==> src/rtl/mem_port_arbiter.sv <==
// Arbiter sharing a single-port unified memory between instruction fetch and the data port.
// Data has priority; fetch is forced through after STARVE_LIMIT consecutive denied cycles.
`ifndef ADDR_WIDTH
`define ADDR_WIDTH 16
`endif
`ifndef DATA_WIDTH
`define DATA_WIDTH 16
`endif

module mem_port_arbiter #(
   parameter int ADDR_WIDTH   = `ADDR_WIDTH,
   parameter int DATA_WIDTH   = `DATA_WIDTH,
   parameter int STARVE_LIMIT = 4
) (
   input  logic                  clk,
   input  logic                  rst_n,
   input  logic                  if_req,
   input  logic [ADDR_WIDTH-1:0] if_addr,
   output logic                  if_gnt,
   output logic                  if_rvalid,
   output logic [DATA_WIDTH-1:0] if_rdata,
   input  logic                  d_req,
   input  logic                  d_we,
   input  logic [ADDR_WIDTH-1:0] d_addr,
   input  logic [DATA_WIDTH-1:0] d_wdata,
   output logic                  d_gnt,
   output logic                  d_rvalid,
   output logic [DATA_WIDTH-1:0] d_rdata,
   output logic                  mem_we,
   output logic [ADDR_WIDTH-1:0] mem_addr,
   output logic [DATA_WIDTH-1:0] mem_wdata,
   input  logic [DATA_WIDTH-1:0] mem_rdata
);

   localparam logic [3:0] LIMIT = 4'(STARVE_LIMIT);

   logic [3:0]            starve_cnt_r;
   logic                  force_if_s;
   logic                  d_gnt_s;
   logic                  if_gnt_s;
   logic                  if_rvalid_r;
   logic                  d_rvalid_r;
   logic [DATA_WIDTH-1:0] if_rdata_r;
   logic [DATA_WIDTH-1:0] d_rdata_r;

   // Grant decision and memory port steering; grants are suppressed while reset is held
   always_comb begin
      force_if_s = if_req && (starve_cnt_r == LIMIT);
      d_gnt_s    = 1'b0;
      if_gnt_s   = 1'b0;
      mem_addr   = {ADDR_WIDTH{1'b0}};
      mem_we     = 1'b0;
      if (rst_n) begin
         d_gnt_s  = d_req && !force_if_s;
         if_gnt_s = if_req && !d_gnt_s;
      end else begin
         d_gnt_s  = 1'b0;
         if_gnt_s = 1'b0;
      end
      if (d_gnt_s) begin
         mem_addr = d_addr;
         mem_we   = d_we;
      end else if (if_gnt_s) begin
         mem_addr = if_addr;
         mem_we   = 1'b0;
      end else begin
         mem_addr = {ADDR_WIDTH{1'b0}};
         mem_we   = 1'b0;
      end
   end

   // Count consecutive denied fetch cycles, saturating at the limit
   always_ff @(posedge clk or negedge rst_n) begin
      if (!rst_n) begin
         starve_cnt_r <= 4'd0;
      end else if (if_gnt_s || !if_req) begin
         starve_cnt_r <= 4'd0;
      end else if (starve_cnt_r != LIMIT) begin
         starve_cnt_r <= starve_cnt_r + 4'd1;
      end else begin
         starve_cnt_r <= starve_cnt_r;
      end
   end

   // Capture read data one cycle after the granted read; rdata holds between reads
   always_ff @(posedge clk or negedge rst_n) begin
      if (!rst_n) begin
         if_rvalid_r <= 1'b0;
         d_rvalid_r  <= 1'b0;
         if_rdata_r  <= {DATA_WIDTH{1'b0}};
         d_rdata_r   <= {DATA_WIDTH{1'b0}};
      end else begin
         if_rvalid_r <= if_gnt_s;
         d_rvalid_r  <= d_gnt_s && !d_we;
         if (if_gnt_s) begin
            if_rdata_r <= mem_rdata;
         end else begin
            if_rdata_r <= if_rdata_r;
         end
         if (d_gnt_s && !d_we) begin
            d_rdata_r <= mem_rdata;
         end else begin
            d_rdata_r <= d_rdata_r;
         end
      end
   end

   assign if_gnt    = if_gnt_s;
   assign d_gnt     = d_gnt_s;
   assign if_rvalid = if_rvalid_r;
   assign d_rvalid  = d_rvalid_r;
   assign if_rdata  = if_rdata_r;
   assign d_rdata   = d_rdata_r;
   assign mem_wdata = d_wdata;

endmodule
==> config.mk <==
export PLATFORM = asap7
export DESIGN_NAME = mem_port_arbiter
export DESIGN_NICKNAME = d
export VERILOG_FILES = /design/src/rtl/mem_port_arbiter.sv
export SDC_FILE = /design/constraint.sdc
export NUM_CORES = 1
export LEC_CHECK = 0
export BUFFER_PORTS_ARGS = -buffer_cell BUFx2_ASAP7_75t_R
export CORE_ASPECT_RATIO = 1.25
export CORE_MARGIN = 0.75
export CORE_UTILIZATION = 40
export CORNER = BC
export CTS_CLUSTER_SIZE = 20
export DETAILED_ROUTE_END_ITERATION = 7
export GPL_ROUTABILITY_DRIVEN = 0
export PLACE_DENSITY = 0.76
export SETUP_SLACK_MARGIN = 40.0
export SLEW_MARGIN = 40
export SYNTH_ARGS = -nofsm -noshare
export SYNTH_HDL_FRONTEND = slang
export SYNTH_SLANG_ARGS = --single-unit
export TNS_END_PERCENT = 5
==> constraint.sdc <==
# times in ps, capacitances in fF
create_clock -name clk -period 180 [get_ports clk]
set_input_delay 18 -clock clk [delete_from_list [all_inputs] [get_ports clk]]
set_output_delay 18 -clock clk [all_outputs]
set_load 1 [all_outputs]
## Word-level counts from Yosys, hierarchy flattened

Index checks and enable logic that the tools add are counted.

| cells by class | value |
|---|---|
| add/subtract/negate cells | 1 |
| eq/ne operators | 2 |
| mux-type cells | 7 |
| reductions and logical operators | 10 |

Operators by type and width:

| kind | number |
|---|---|
| $mux W16 | 2 |
| $mux W4 | 2 |
| $add A4 B1 Y4 const B | 1 |
| $eq A4 B3 Y1 const B | 1 |
| $logic_and A1 B1 Y1 | 4 |
| $logic_not A1 Y1 | 4 |
| $ne A4 B3 Y1 const B | 1 |
| $mux W1 | 3 |
| $reduce_bool A2 Y1 | 1 |
| $logic_or A1 B1 Y1 | 1 |

| word-level totals | value |
|---|---|
| register bits | 38 |
| input bits | 69 |
| output and inout bits | 69 |
| logic and storage cells | 25 |

## Depth between registers and ports, before layout

Gate-level depths: netlist of run 1.

| logic depth | value |
|---|---|
| depth in word-level cells | 9 |
| gate-level depth with buffers | 7 |
| gate-level depth less buffers | 4 |

## Least setup slack after synthesis of run 1

OpenSTA, ideal clock, no wires.

| path | value |
|---|---|
| path type | register to output |
| from | register starve_cnt_r[1] |
| to | output mem_addr[1] |
| arrival | 159.3 ps |
| data required time | 162.0 ps |
| path slack | 2.7 ps |
| cell stages (with the launch flop) | 7 |
| path buffers | 2 |
| cell sequence | DFFASRHQNx1 -> INVx1 -> OR5x1 -> BUFx6f -> BUFx3 -> AND3x1 -> OA21x2 |

| on the way | value |
|---|---|
| longest elaborated chain between the ends | 9 |
| elaborated cells between the ends (all ways) | 10 |
| those cells by class | 1 x eq/ne; 4 x mux; 5 x reduce/logical |

Ends and longest elaborated chain:

| item | line | source |
|---|---|---|
| start, declared | 37 | `logic [3:0] starve_cnt_r;` |
| start signal, assigned | 79 | `starve_cnt_r <= starve_cnt_r + 4'd1;` |
| start signal, assigned | 81 | `starve_cnt_r <= starve_cnt_r;` |
| $eq A4 B3 Y1 * | 48 | `force_if_s = if_req && (starve_cnt_r == LIMIT);` |
| $logic_and A1 B1 Y1 * | 48 |  |
| $logic_not A1 Y1 * | 54 | `d_gnt_s = d_req && !force_if_s;` |
| $logic_and A1 B1 Y1 * | 54 |  |
| $logic_not A1 Y1 | 55 | `if_gnt_s = if_req && !d_gnt_s;` |
| $logic_and A1 B1 Y1 | 55 |  |
| $mux W1 | 53 | `if (rst_n) begin` |
| $mux W16 | 63 | `end else if (if_gnt_s) begin` |
| $mux W16 * | 60 | `if (d_gnt_s) begin` |
| end, declared | 30 | `output logic [ADDR_WIDTH-1:0] mem_addr,` |

Every way passes the cells marked *; elsewhere a longest branch is shown, timed or not.

## Final worst setup path of run 1

| path | value |
|---|---|
| from | register starve_cnt_r[0] |
| to | output mem_addr[2] |

The elaborated chain is that of the path after synthesis.

==> metrics.txt, run 1 <==
Worst Setup End Kind=primary output; Hold Vio Cnt, Final=0; critical path class=flop to primary output; power per cell area=17900 mW/mm^2; area fraction in compound gates after synthesis=20.69%; status=finished, violations left; period utilization=122.7%; Vias/cell=5.701; Port Buf Inserts=105; Clock Path Buffers=2; Hold Path Class=input port to async pin; r2r startpoint=starve_cnt_r[0]$_DFFE_PN0P_; clk slew on worst S/H paths=24 ps; Int Pwr=543.4 uW; Clock Skew=2.851 ps; Routed wire per std cell=1.510 um; failing checks=setup timing; DRT antenna net count=0; first-pass GRT wire length=1.166 mm; Num CTS Buffers=5; # Max-Cap Violations=0; DRT iter0 DRCs=42; simple-gate share of the synthesized area=17.55%; Crit. path cell count=6; Sw Share=31.45%; die height=11.43 um; Post-Syn Instances=248; vias in the first global route=2658; leak pwr=23.00 nW; crit-path max FO=17; YS warnings=1; layout cell share with drive strength beyond 1=48.12%; Yosys reg bits=38; min cycle time layout=220.9 ps; Final Setup Violations=35; Synth Area per Inst=0.1273 um^2; register area share after synthesis=45.64%; Pre-Repair DR Iteration Count=2; dpl hpwl=552.2 um; Worst Setup Start Kind=flop; pre-CTS setup slack=-7.805 ps; Post-Route WL=711 um; Die W=9.445 um; synthesized area=31.57 um^2; Area contributors post-synth=DFFASRHQNx1 46%, AND3x1 14%, OA21x2 10%; residual DRC count=0; RSZ-0062 raised after global routing=yes; GR Overflow Total=0; Tot Pwr=792.7 uW; Logic pwr share=37.7%; Final Max Tran Viols=0; Yosys cell types=20; clock root buffer=BUFx2; worst skew pair latency=38 ps; XOR/XNOR Fraction of Synth Area=1.016%; Buf/Inv on CP=3; Core Box Area=77.16 um^2; adder and majority gate portion of the synthesized area=0%; number of clock sinks=38; layout overhead on the synthesized area=40.32%; Seq pwr share=42.4%; Worst-Margin Slew=93.11 ps; # rows=36; top cell type by total area after synthesis=DFFASRHQNx1; top cell type's share of synthesized area=45.64%; CTS tree=done; critical path required time=162 ps; largest net degree at the start of global routing=41; P_sw=249.3 uW; CTS H-tree depth=2; ant diodes=0; die area=108.0 um^2; worst-case reg-to-reg path depth=6; CP Capture Point=mem_addr[2]; dpl cells=444; # nets final=467; Slew HR=70.90%; Peak supply drop=0.003850 V; Slowest cell on crit path=DFFASRHQNx1; FF-to-FF End=d_rdata[3]$_DFFE_PN0P_; Clock power frac=19.9%; Crit path largest cell delay=48 ps; Via Count=2685; arrival time worst endpoint=203 ps; worst setup margin=-40.92 ps; Worst R2R Setup Slack=-14 ps; GRT Overall Usage=8.263%; Fmax=4526 MHz; CP Cell Sequence=INVx1 -> OR5x1 -> BUFx6f -> AND3x1 -> OA21x2 -> BUFx2; CP startpoint=starve_cnt_r[0]$_DFFE_PN0P_; main combinational cell family by area after synthesis=compound AO/OA/AOI/OAI gates; I/O Pins=138; CP top delay family=simple AND/OR/NAND/NOR gates; number of fill cells=453; final cell count without fillers=471; initial core utilization=40.91%
synthesized netlist by cell type:
cell type and instances:
AND3x1 52, INVx1 43, DFFASRHQNx1 38, AO21x1 32
OA21x2 32, BUFx2 27, AND2x2 5, BUFx3 3
BUFx6f 3, AOI21x1 2, OR5x1 2, AO31x2 1
BUFx4f 1, INVx2 1, NAND2x1 1, NAND2x2 1
OR3x1 1, TIEHIx1 1, XNOR2x2 1, XOR2x2 1
cell usage in the layout, fill, tap and decap left out, drive strengths merged:
cell type	n
XNOR2	1
TIEHI	38
AO31	1
AND3	52
OR3	1
NAND2	2
INV	45
BUF	147
OA21	32
AOI21	2
OR5	2
DFFASRHQN	38
AO21	32
AND2	5
XOR2	1
worst min-delay path by stage:
stage / start / to / slack (ps) / cells after the start
2_1_floorplan: rst_n / d_rdata[0]$_DFFE_PN0P_ / 1 / 0
6_report: rst_n / if_rdata[8]$_DFFE_PN0P_ / 0.4 / 2
5_1_grt: mem_rdata[13] / d_rdata[13]$_DFFE_PN0P_ / 2 / 3
4_1_cts: if_req / starve_cnt_r[2]$_DFFE_PN0P_ / 2 / 4
3_5_place_dp: mem_rdata[12] / d_rdata[12]$_DFFE_PN0P_ / 35 / 2
3_3_place_gp: mem_rdata[13] / d_rdata[13]$_DFFE_PN0P_ / 35 / 2
sequential cells by signal, summed over array words and instances, names as in the netlist:
register	flops
d_rvalid	1
if_rvalid	1
starve_cnt_r	4
if_rdata	16
d_rdata	16
cell type report:
cell class | instances | area [um^2] | area share [%]
multi-input combinational | 131 | 12.45 | 28.11
inverter | 44 | 1.954 | 4.411
timing repair buffer | 140 | 11.14 | 25.15
tie | 38 | 1.662 | 3.752
clock buffer | 7 | 0.5103 | 1.152
sequential | 38 | 14.41 | 32.52
tap | 72 | 2.100 | 4.740
clock inverter | 1 | 0.07290 | 0.1646
logic make-up after synthesis:
group                  Yosys count
buffers and inverters           78
AND/OR/NAND/NOR                 62
XOR/XNOR                         2
AO/OA/AOI/OAI                   67
flip-flops                      38
other                            1
through the flow:
stage	hold slack [ps]	cell area [um^2]	utilization [%]	setup TNS (ps)
final	0.3809	44.29	57.41	-900.6
after detailed placement	35.49	41.79	54.16	-120.6
after global routing	1.517	44.29	57.41	-1112
after global placement	35.48	41.79	54.16	-82.31
after CTS	1.620	43.92	56.92	-906.5
after floorplan	1.097	33.27	-	0
per-layer routing:
layer	wire, um	part of all wire, %	track usage, %	vias to the layer above
M1	-	-	-	1053
M2	230	32	16.25	1341
M3	342	48	16.57	211
M4	95	13	3.942	70
M5	42	5.9	3.745	10
M6	0	0	0.3062	0
M7	0	0	0	-
power groups by stage:
stage | Combinational (mW) | Clock, mW | Sequential [mW]
2_1_floorplan | 0.180 | 0 | 0.344
3_3_place_gp | 0.284 | 0 | 0.344
3_5_place_dp | 0.286 | 0 | 0.344
4_1_cts | 0.299 | 0.160 | 0.336
5_1_grt | 0.315 | 0.169 | 0.338
6_report | 0.299 | 0.158 | 0.336
what timing repair did:
action | 4_1_cts | 5_1_grt
hold buffers | 17 | 0
setup buffers | 0 | 2
resized for setup | 18 | 5
setup endpoints to repair | 56 | 56
cloned | 0 | 0
hold endpoints to repair | 29 | 0
pin swaps | 23 | 22
worst register-to-register path: stages (launching register included):
cell and delay [ps]:
DFFASRHQNx1 48, INVx1 13, OR5x1 36, BUFx3 18, BUFx12f 15, NAND2x2 26, OA21x2 26
Note: power is estimated with default switching activity, not from simulation.
==> inputs of run 2 (changes only) <==
--- a/config.mk
+++ b/config.mk
@@ -6,14 +6,15 @@
 export NUM_CORES = 1
 export LEC_CHECK = 0
 export BUFFER_PORTS_ARGS = -buffer_cell BUFx2_ASAP7_75t_R
-export CORE_ASPECT_RATIO = 1.25
+export CORE_ASPECT_RATIO = 0.6
 export CORE_MARGIN = 0.75
-export CORE_UTILIZATION = 40
+export CORE_UTILIZATION = 30
 export CORNER = BC
+export CTS_BUF_LIST = BUFx4_ASAP7_75t_R BUFx8_ASAP7_75t_R
 export CTS_CLUSTER_SIZE = 20
 export DETAILED_ROUTE_END_ITERATION = 7
 export GPL_ROUTABILITY_DRIVEN = 0
-export PLACE_DENSITY = 0.76
+export PLACE_DENSITY = 0.61
 export SETUP_SLACK_MARGIN = 40.0
 export SLEW_MARGIN = 40
 export SYNTH_ARGS = -nofsm -noshare
==> metrics.txt, run 2 (same netlist as run 1, synthesis figures left out) <==
DRT antenna net count=0; Pre-Repair DR Iteration Count=4; RSZ-0062 raised after global routing=yes; CTS tree=done; die area=139.2 um^2; M3 Usage GRT=13.38%; dpl hpwl=621.6 um; CTS H-tree depth=2; Routed wire per std cell=1.759 um; I/O Pins=138; DRT iter0 DRCs=71; Int Pwr=601.7 uW; Worst Setup Start Kind=flop; Post-Route WL=825 um; status=finished, violations left; routing usage on M2=16.74%; Seq pwr share=39.3%; Core Box Area=103.6 um^2; Tot Pwr=858.1 uW; most frequent cells in the layout=111 x BUFx2, 52 x AND3x1, 42 x INVx1; Final Max Tran Viols=0; # Max-Cap Violations=0; Register Area=14.41 um^2; first-pass GRT wire length=1.277 mm; Clock power frac=24.7%; Num CTS Buffers=5; number of clock sinks=38; layout overhead on the synthesized area=42.95%; Clock Path Buffers=2; min cycle time layout=221.0 ps; Vias/cell=6.162; Die W=14.74 um; layout cell share with drive strength beyond 1=49.64%; Logic pwr share=36.0%; largest net degree at the start of global routing=43; Sw Share=29.88%; Peak supply drop=0.004049 V; Worst-Margin Slew=66.42 ps; ant diodes=0; GRT Overall Usage=7.443%; Final Setup Violations=39; critical path class=flop to primary output; Via Count=2890; worst setup margin=-41.05 ps; Worst Setup End Kind=primary output; arrival time worst endpoint=203 ps; vias in the first global route=2727; failing checks=setup timing; GR Overflow Total=0; # nets final=479; worst skew pair latency=41 ps; initial core utilization=30.47%; # rows=29; Clock Skew=1.613 ps; leak pwr=24.00 nW; Slew HR=79.24%; die height=9.445 um; GR Util M4=3.446%; number of fill cells=571; Hold Path Class=input port to flop; crit-path max FO=9; clock root buffer=BUFx4; Fmax=4524 MHz; GR peak layer=M2; Port Buf Inserts=105; P_sw=256.4 uW; Hold Vio Cnt, Final=0; most common cell after layout, fill and taps aside=BUFx2; Hold WS=2.113 ps; period utilization=122.8%; residual DRC count=0; clk slew on worst S/H paths=18 ps; power per cell area=19020 mW/mm^2; area of the multi-input gates=12.51 um^2; critical path required time=162 ps
run 2: changes by cell type in the layout (fill, tap and decap cells not counted):
| cell | change |
|---|---|
| BUFx4 | +6 |
| BUFx3 | +3 |
| BUFx6f | +2 |
| AND2x2 | -1 |
| AND2x4 | +1 |
| BUFx12f | -1 |
| BUFx4f | +1 |
| BUFx8 | +1 |
| INVx2 | +1 |
| INVx3 | -1 |
run 2: critical path: stages, from the launching register on:
cell         delay (ps)
DFFASRHQNx1          45
BUFx3                17
AND2x4               14
AO31x2               21
BUFx6f               17
AND3x1               18
OA21x2               16
BUFx3                12
run 2: area by class of cell:
cell class	instances	area share, %
Inverter	44	4.330
Clock inverter	1	0.1292
Clock buffer	7	1.745
Timing Repair Buffer	152	26.72
Multi-Input combinational cell	131	27.72
Sequential cell	38	31.92
Tap cell	58	3.748
Tie cell	38	3.683
run 2: repair_timing:
item,in CTS,in global routing
hold endpoints to repair,69,6
setup buffers,2,2
hold buffers,17,6
resized for setup,20,3
cloned,0,0
setup endpoints to repair,57,57
pin swaps,13,18
run 2: worst paths after layout:
path | from | endpoint | slack (ps) | cells after the start
setup reg to reg | starve_cnt_r[0]$_DFFE_PN0P_ | d_rdata[1]$_DFFE_PN0P_ | -12 | 6
min in group asynchronous | rst_n | d_rdata[15]$_DFFE_PN0P_ | 5 | 3
hold reg to reg | if_rdata[0]$_DFFE_PN0P_ | if_rdata[0]$_DFFE_PN0P_ | 39 | 1
setup / recovery | starve_cnt_r[0]$_DFFE_PN0P_ | mem_addr[8] | -41 | 7
max in group asynchronous | rst_n | if_rvalid$_DFF_PN0_ | 153 | 3
hold / removal | mem_rdata[3] | d_rdata[3]$_DFFE_PN0P_ | 2 | 3
run 2: routing by layer:
layer / vias up / wire (um)
M1: 1077 / -
M5: 8 / 56
M4: 101 / 103
M2: 1487 / 316
M3: 217 / 348
M6: 0 / 0
M7: - / 0
run 2: stage by stage:
step                      TNS (ps)  area, um^2  utilization, %  cells  setup slack (ps)
final                       -918.6       45.13           43.56    469            -41.05
after global routing         -1202       45.13           43.56    469            -48.00
after CTS                   -756.4       44.44           42.90    461            -41.31
after detailed placement         0       41.79           40.34    434            0.7237
after global placement           0       41.79           40.34    434             1.980
after floorplan                  0       33.27               -    285             4.725
run 2: power by group through the flow:
stage	logic (mW)	registers, mW	clock network (mW)
finish	0.309	0.337	0.212
global route	0.327	0.339	0.227
CTS	0.308	0.337	0.216
detailed placement	0.293	0.344	0
global placement	0.291	0.344	0
floorplan	0.180	0.344	0
==> inputs of run 3 (changes only) <==
--- a/config.mk
+++ b/config.mk
@@ -6,15 +6,14 @@
 export NUM_CORES = 1
 export LEC_CHECK = 0
 export BUFFER_PORTS_ARGS = -buffer_cell BUFx2_ASAP7_75t_R
-export CORE_ASPECT_RATIO = 0.6
+export CORE_ASPECT_RATIO = 0.75
 export CORE_MARGIN = 0.75
-export CORE_UTILIZATION = 30
+export CORE_UTILIZATION = 43
 export CORNER = BC
 export CTS_BUF_LIST = BUFx4_ASAP7_75t_R BUFx8_ASAP7_75t_R
 export CTS_CLUSTER_SIZE = 20
 export DETAILED_ROUTE_END_ITERATION = 7
-export GPL_ROUTABILITY_DRIVEN = 0
-export PLACE_DENSITY = 0.61
+export PLACE_DENSITY = 0.81
 export SETUP_SLACK_MARGIN = 40.0
 export SLEW_MARGIN = 40
 export SYNTH_ARGS = -nofsm -noshare
==> metrics.txt, run 3 (same netlist as run 1, synthesis figures left out) <==
status=finished, violations left; failing checks=setup timing; Fmax=4546 MHz; P_sw=249.7 uW; Seq pwr share=40.0%; Slew HR=74.68%; number of fill cells=405; Logic pwr share=35.4%; dpl cells=423; hold_sp=mem_rdata[5]; arrival time worst endpoint=202 ps; largest net degree at the start of global routing=49; FF-to-FF End=d_rdata[7]$_DFFE_PN0P_; period utilization=122.2%; critical path required time=162 ps; leak pwr=22.40 nW; Hold Path Class=input port to flop; Via Count=2789; crit-path max FO=17; Worst R2R Setup Slack=-11 ps; Core Box Area=72.04 um^2; # nets final=461; ant diodes=0; die area=101.6 um^2; # Max-Cap Violations=0; most common cell after layout, fill and taps aside=BUFx2; layout cell share with drive strength beyond 1=47.33%; Port Buf Inserts=105; Clock power frac=24.7%; die height=8.920 um; CTS tree=done; area of the multi-input gates=12.45 um^2; dpl hpwl=566.6 um; Peak supply drop=0.006364 V; # rows=27; Routability Congestion=0.5680; DRT antenna net count=0; I/O Pins=138; residual DRC count=0; Clock Skew=1.223 ps; initial core utilization=43.82%; worst-case reg-to-reg path depth=5; Worst-Margin Slew=81.01 ps; Pre-Repair DR Iteration Count=3; Slowest cell on crit path=DFFASRHQNx1; Int Pwr=593.4 uW; Post-Route WL=731 um; Routed wire per std cell=1.635 um; Tot Pwr=843.1 uW; Hold Path Sink=d_rdata[5]$_DFFE_PN0P_; worst skew pair latency=40 ps; CTS H-tree depth=2; layout overhead on the synthesized area=37.46%; Final Setup Violations=35; Num CTS Buffers=5; clock root buffer=BUFx4; DRT iter0 DRCs=64; Vias/cell=6.239; Clock Path Buffers=2; Die W=11.39 um; first-pass GRT wire length=1.193 mm; critical path class=flop to primary output; Min-Delay Path Depth=3; design area=43.39 um^2; CP Cell Sequence=INVx1 -> OR5x1 -> BUFx6f -> AND3x1 -> OA21x2 -> BUFx3; vias in the first global route=2719; clk slew on worst S/H paths=17 ps; Register Area=14.41 um^2; Final Max Tran Viols=0; Post-DP Area=40.94 um^2; min cycle time layout=220.0 ps; Hold Vio Cnt, Final=0; Crit path largest cell delay=47 ps; GRT Overall Usage=9.250%; worst setup margin=-39.97 ps; RSZ-0062 raised after global routing=yes; number of clock sinks=38; Worst Setup Start Kind=flop; power per cell area=19430 mW/mm^2; final cell count without fillers=447; most frequent cells in the layout=104 x BUFx2, 52 x AND3x1, 42 x INVx1; Worst Setup End Kind=primary output; r2r startpoint=starve_cnt_r[0]$_DFFE_PN0P_; GR Overflow Total=0; Sw Share=29.61%
## run 3: how the worst max path moves through the flow
| stage | start | to | slack, ps |
|---|---|---|---|
| floorplan | starve_cnt_r[1]$_DFFE_PN0P_ | d_rdata[0]$_DFFE_PN0P_ | 5 |
| global placement | starve_cnt_r[1]$_DFFE_PN0P_ | d_rdata[6]$_DFFE_PN0P_ | -6 |
| detailed placement | starve_cnt_r[0]$_DFFE_PN0P_ | d_rdata[10]$_DFFE_PN0P_ | -8 |
| CTS | starve_cnt_r[0]$_DFFE_PN0P_ | mem_addr[0] | -39 |
| global route | starve_cnt_r[1]$_DFFE_PN0P_ | mem_addr[0] | -47 |
| finish | starve_cnt_r[0]$_DFFE_PN0P_ | mem_addr[0] | -40 |
## run 3: through the flow
step,worst slack (ps),TNS (ps),hold slack [ps],util (%)
after detailed placement,-8.189,-136.2,35.79,56.83
after floorplan,4.725,0,1.097,-
after global routing,-46.78,-1101,1.002,60.23
after global placement,-5.800,-86.57,35.65,56.83
after CTS,-38.57,-852.1,1.758,60.07
final,-39.97,-858.2,2.300,60.23
## run 3: layer usage
metal	global-route usage [%]	routed length (um)	vias up
M1	-	-	1041
M2	21.76	254	1413
M3	16.76	328	225
M4	3.050	97	104
M5	3.876	50	6
M6	0.2719	0	0
M7	0	0	-
## run 3: layout make-up
| class | instances | area share [%] |
|---|---|---|
| clock buffers | 7 | 1.815 |
| repair buffers | 134 | 24.19 |
| multi-input cells | 131 | 28.70 |
| tie cells | 38 | 3.831 |
| clock inverters | 1 | 0.1344 |
| flip-flops and latches | 38 | 33.20 |
| well taps | 54 | 3.629 |
| inverters | 44 | 4.503 |
## run 3: worst max-delay path, delay by kind of cell (launching register included)
| family | cells | cell delay (ps) |
|---|---|---|
| DFF | 1 | 47 |
| and+or+nand+nor | 2 | 51 |
| buffers and inverters | 3 | 44 |
| AOI/OAI and AO/OA | 1 | 17 |
## run 3: timing repair
item,CTS,global route
hold endpoints to repair,31,0
hold buffers,16,0
pin swaps,12,14
gates resized for setup,19,4
setup buffers,0,0
setup endpoints to repair,57,57
## run 3: power groups by stage
stage	clock, mW	combinational, mW	sequential, mW
detailed placement	0	0.286	0.344
CTS	0.209	0.298	0.337
floorplan	0	0.180	0.344
global route	0.220	0.315	0.339
global placement	0	0.283	0.344
finish	0.208	0.298	0.337
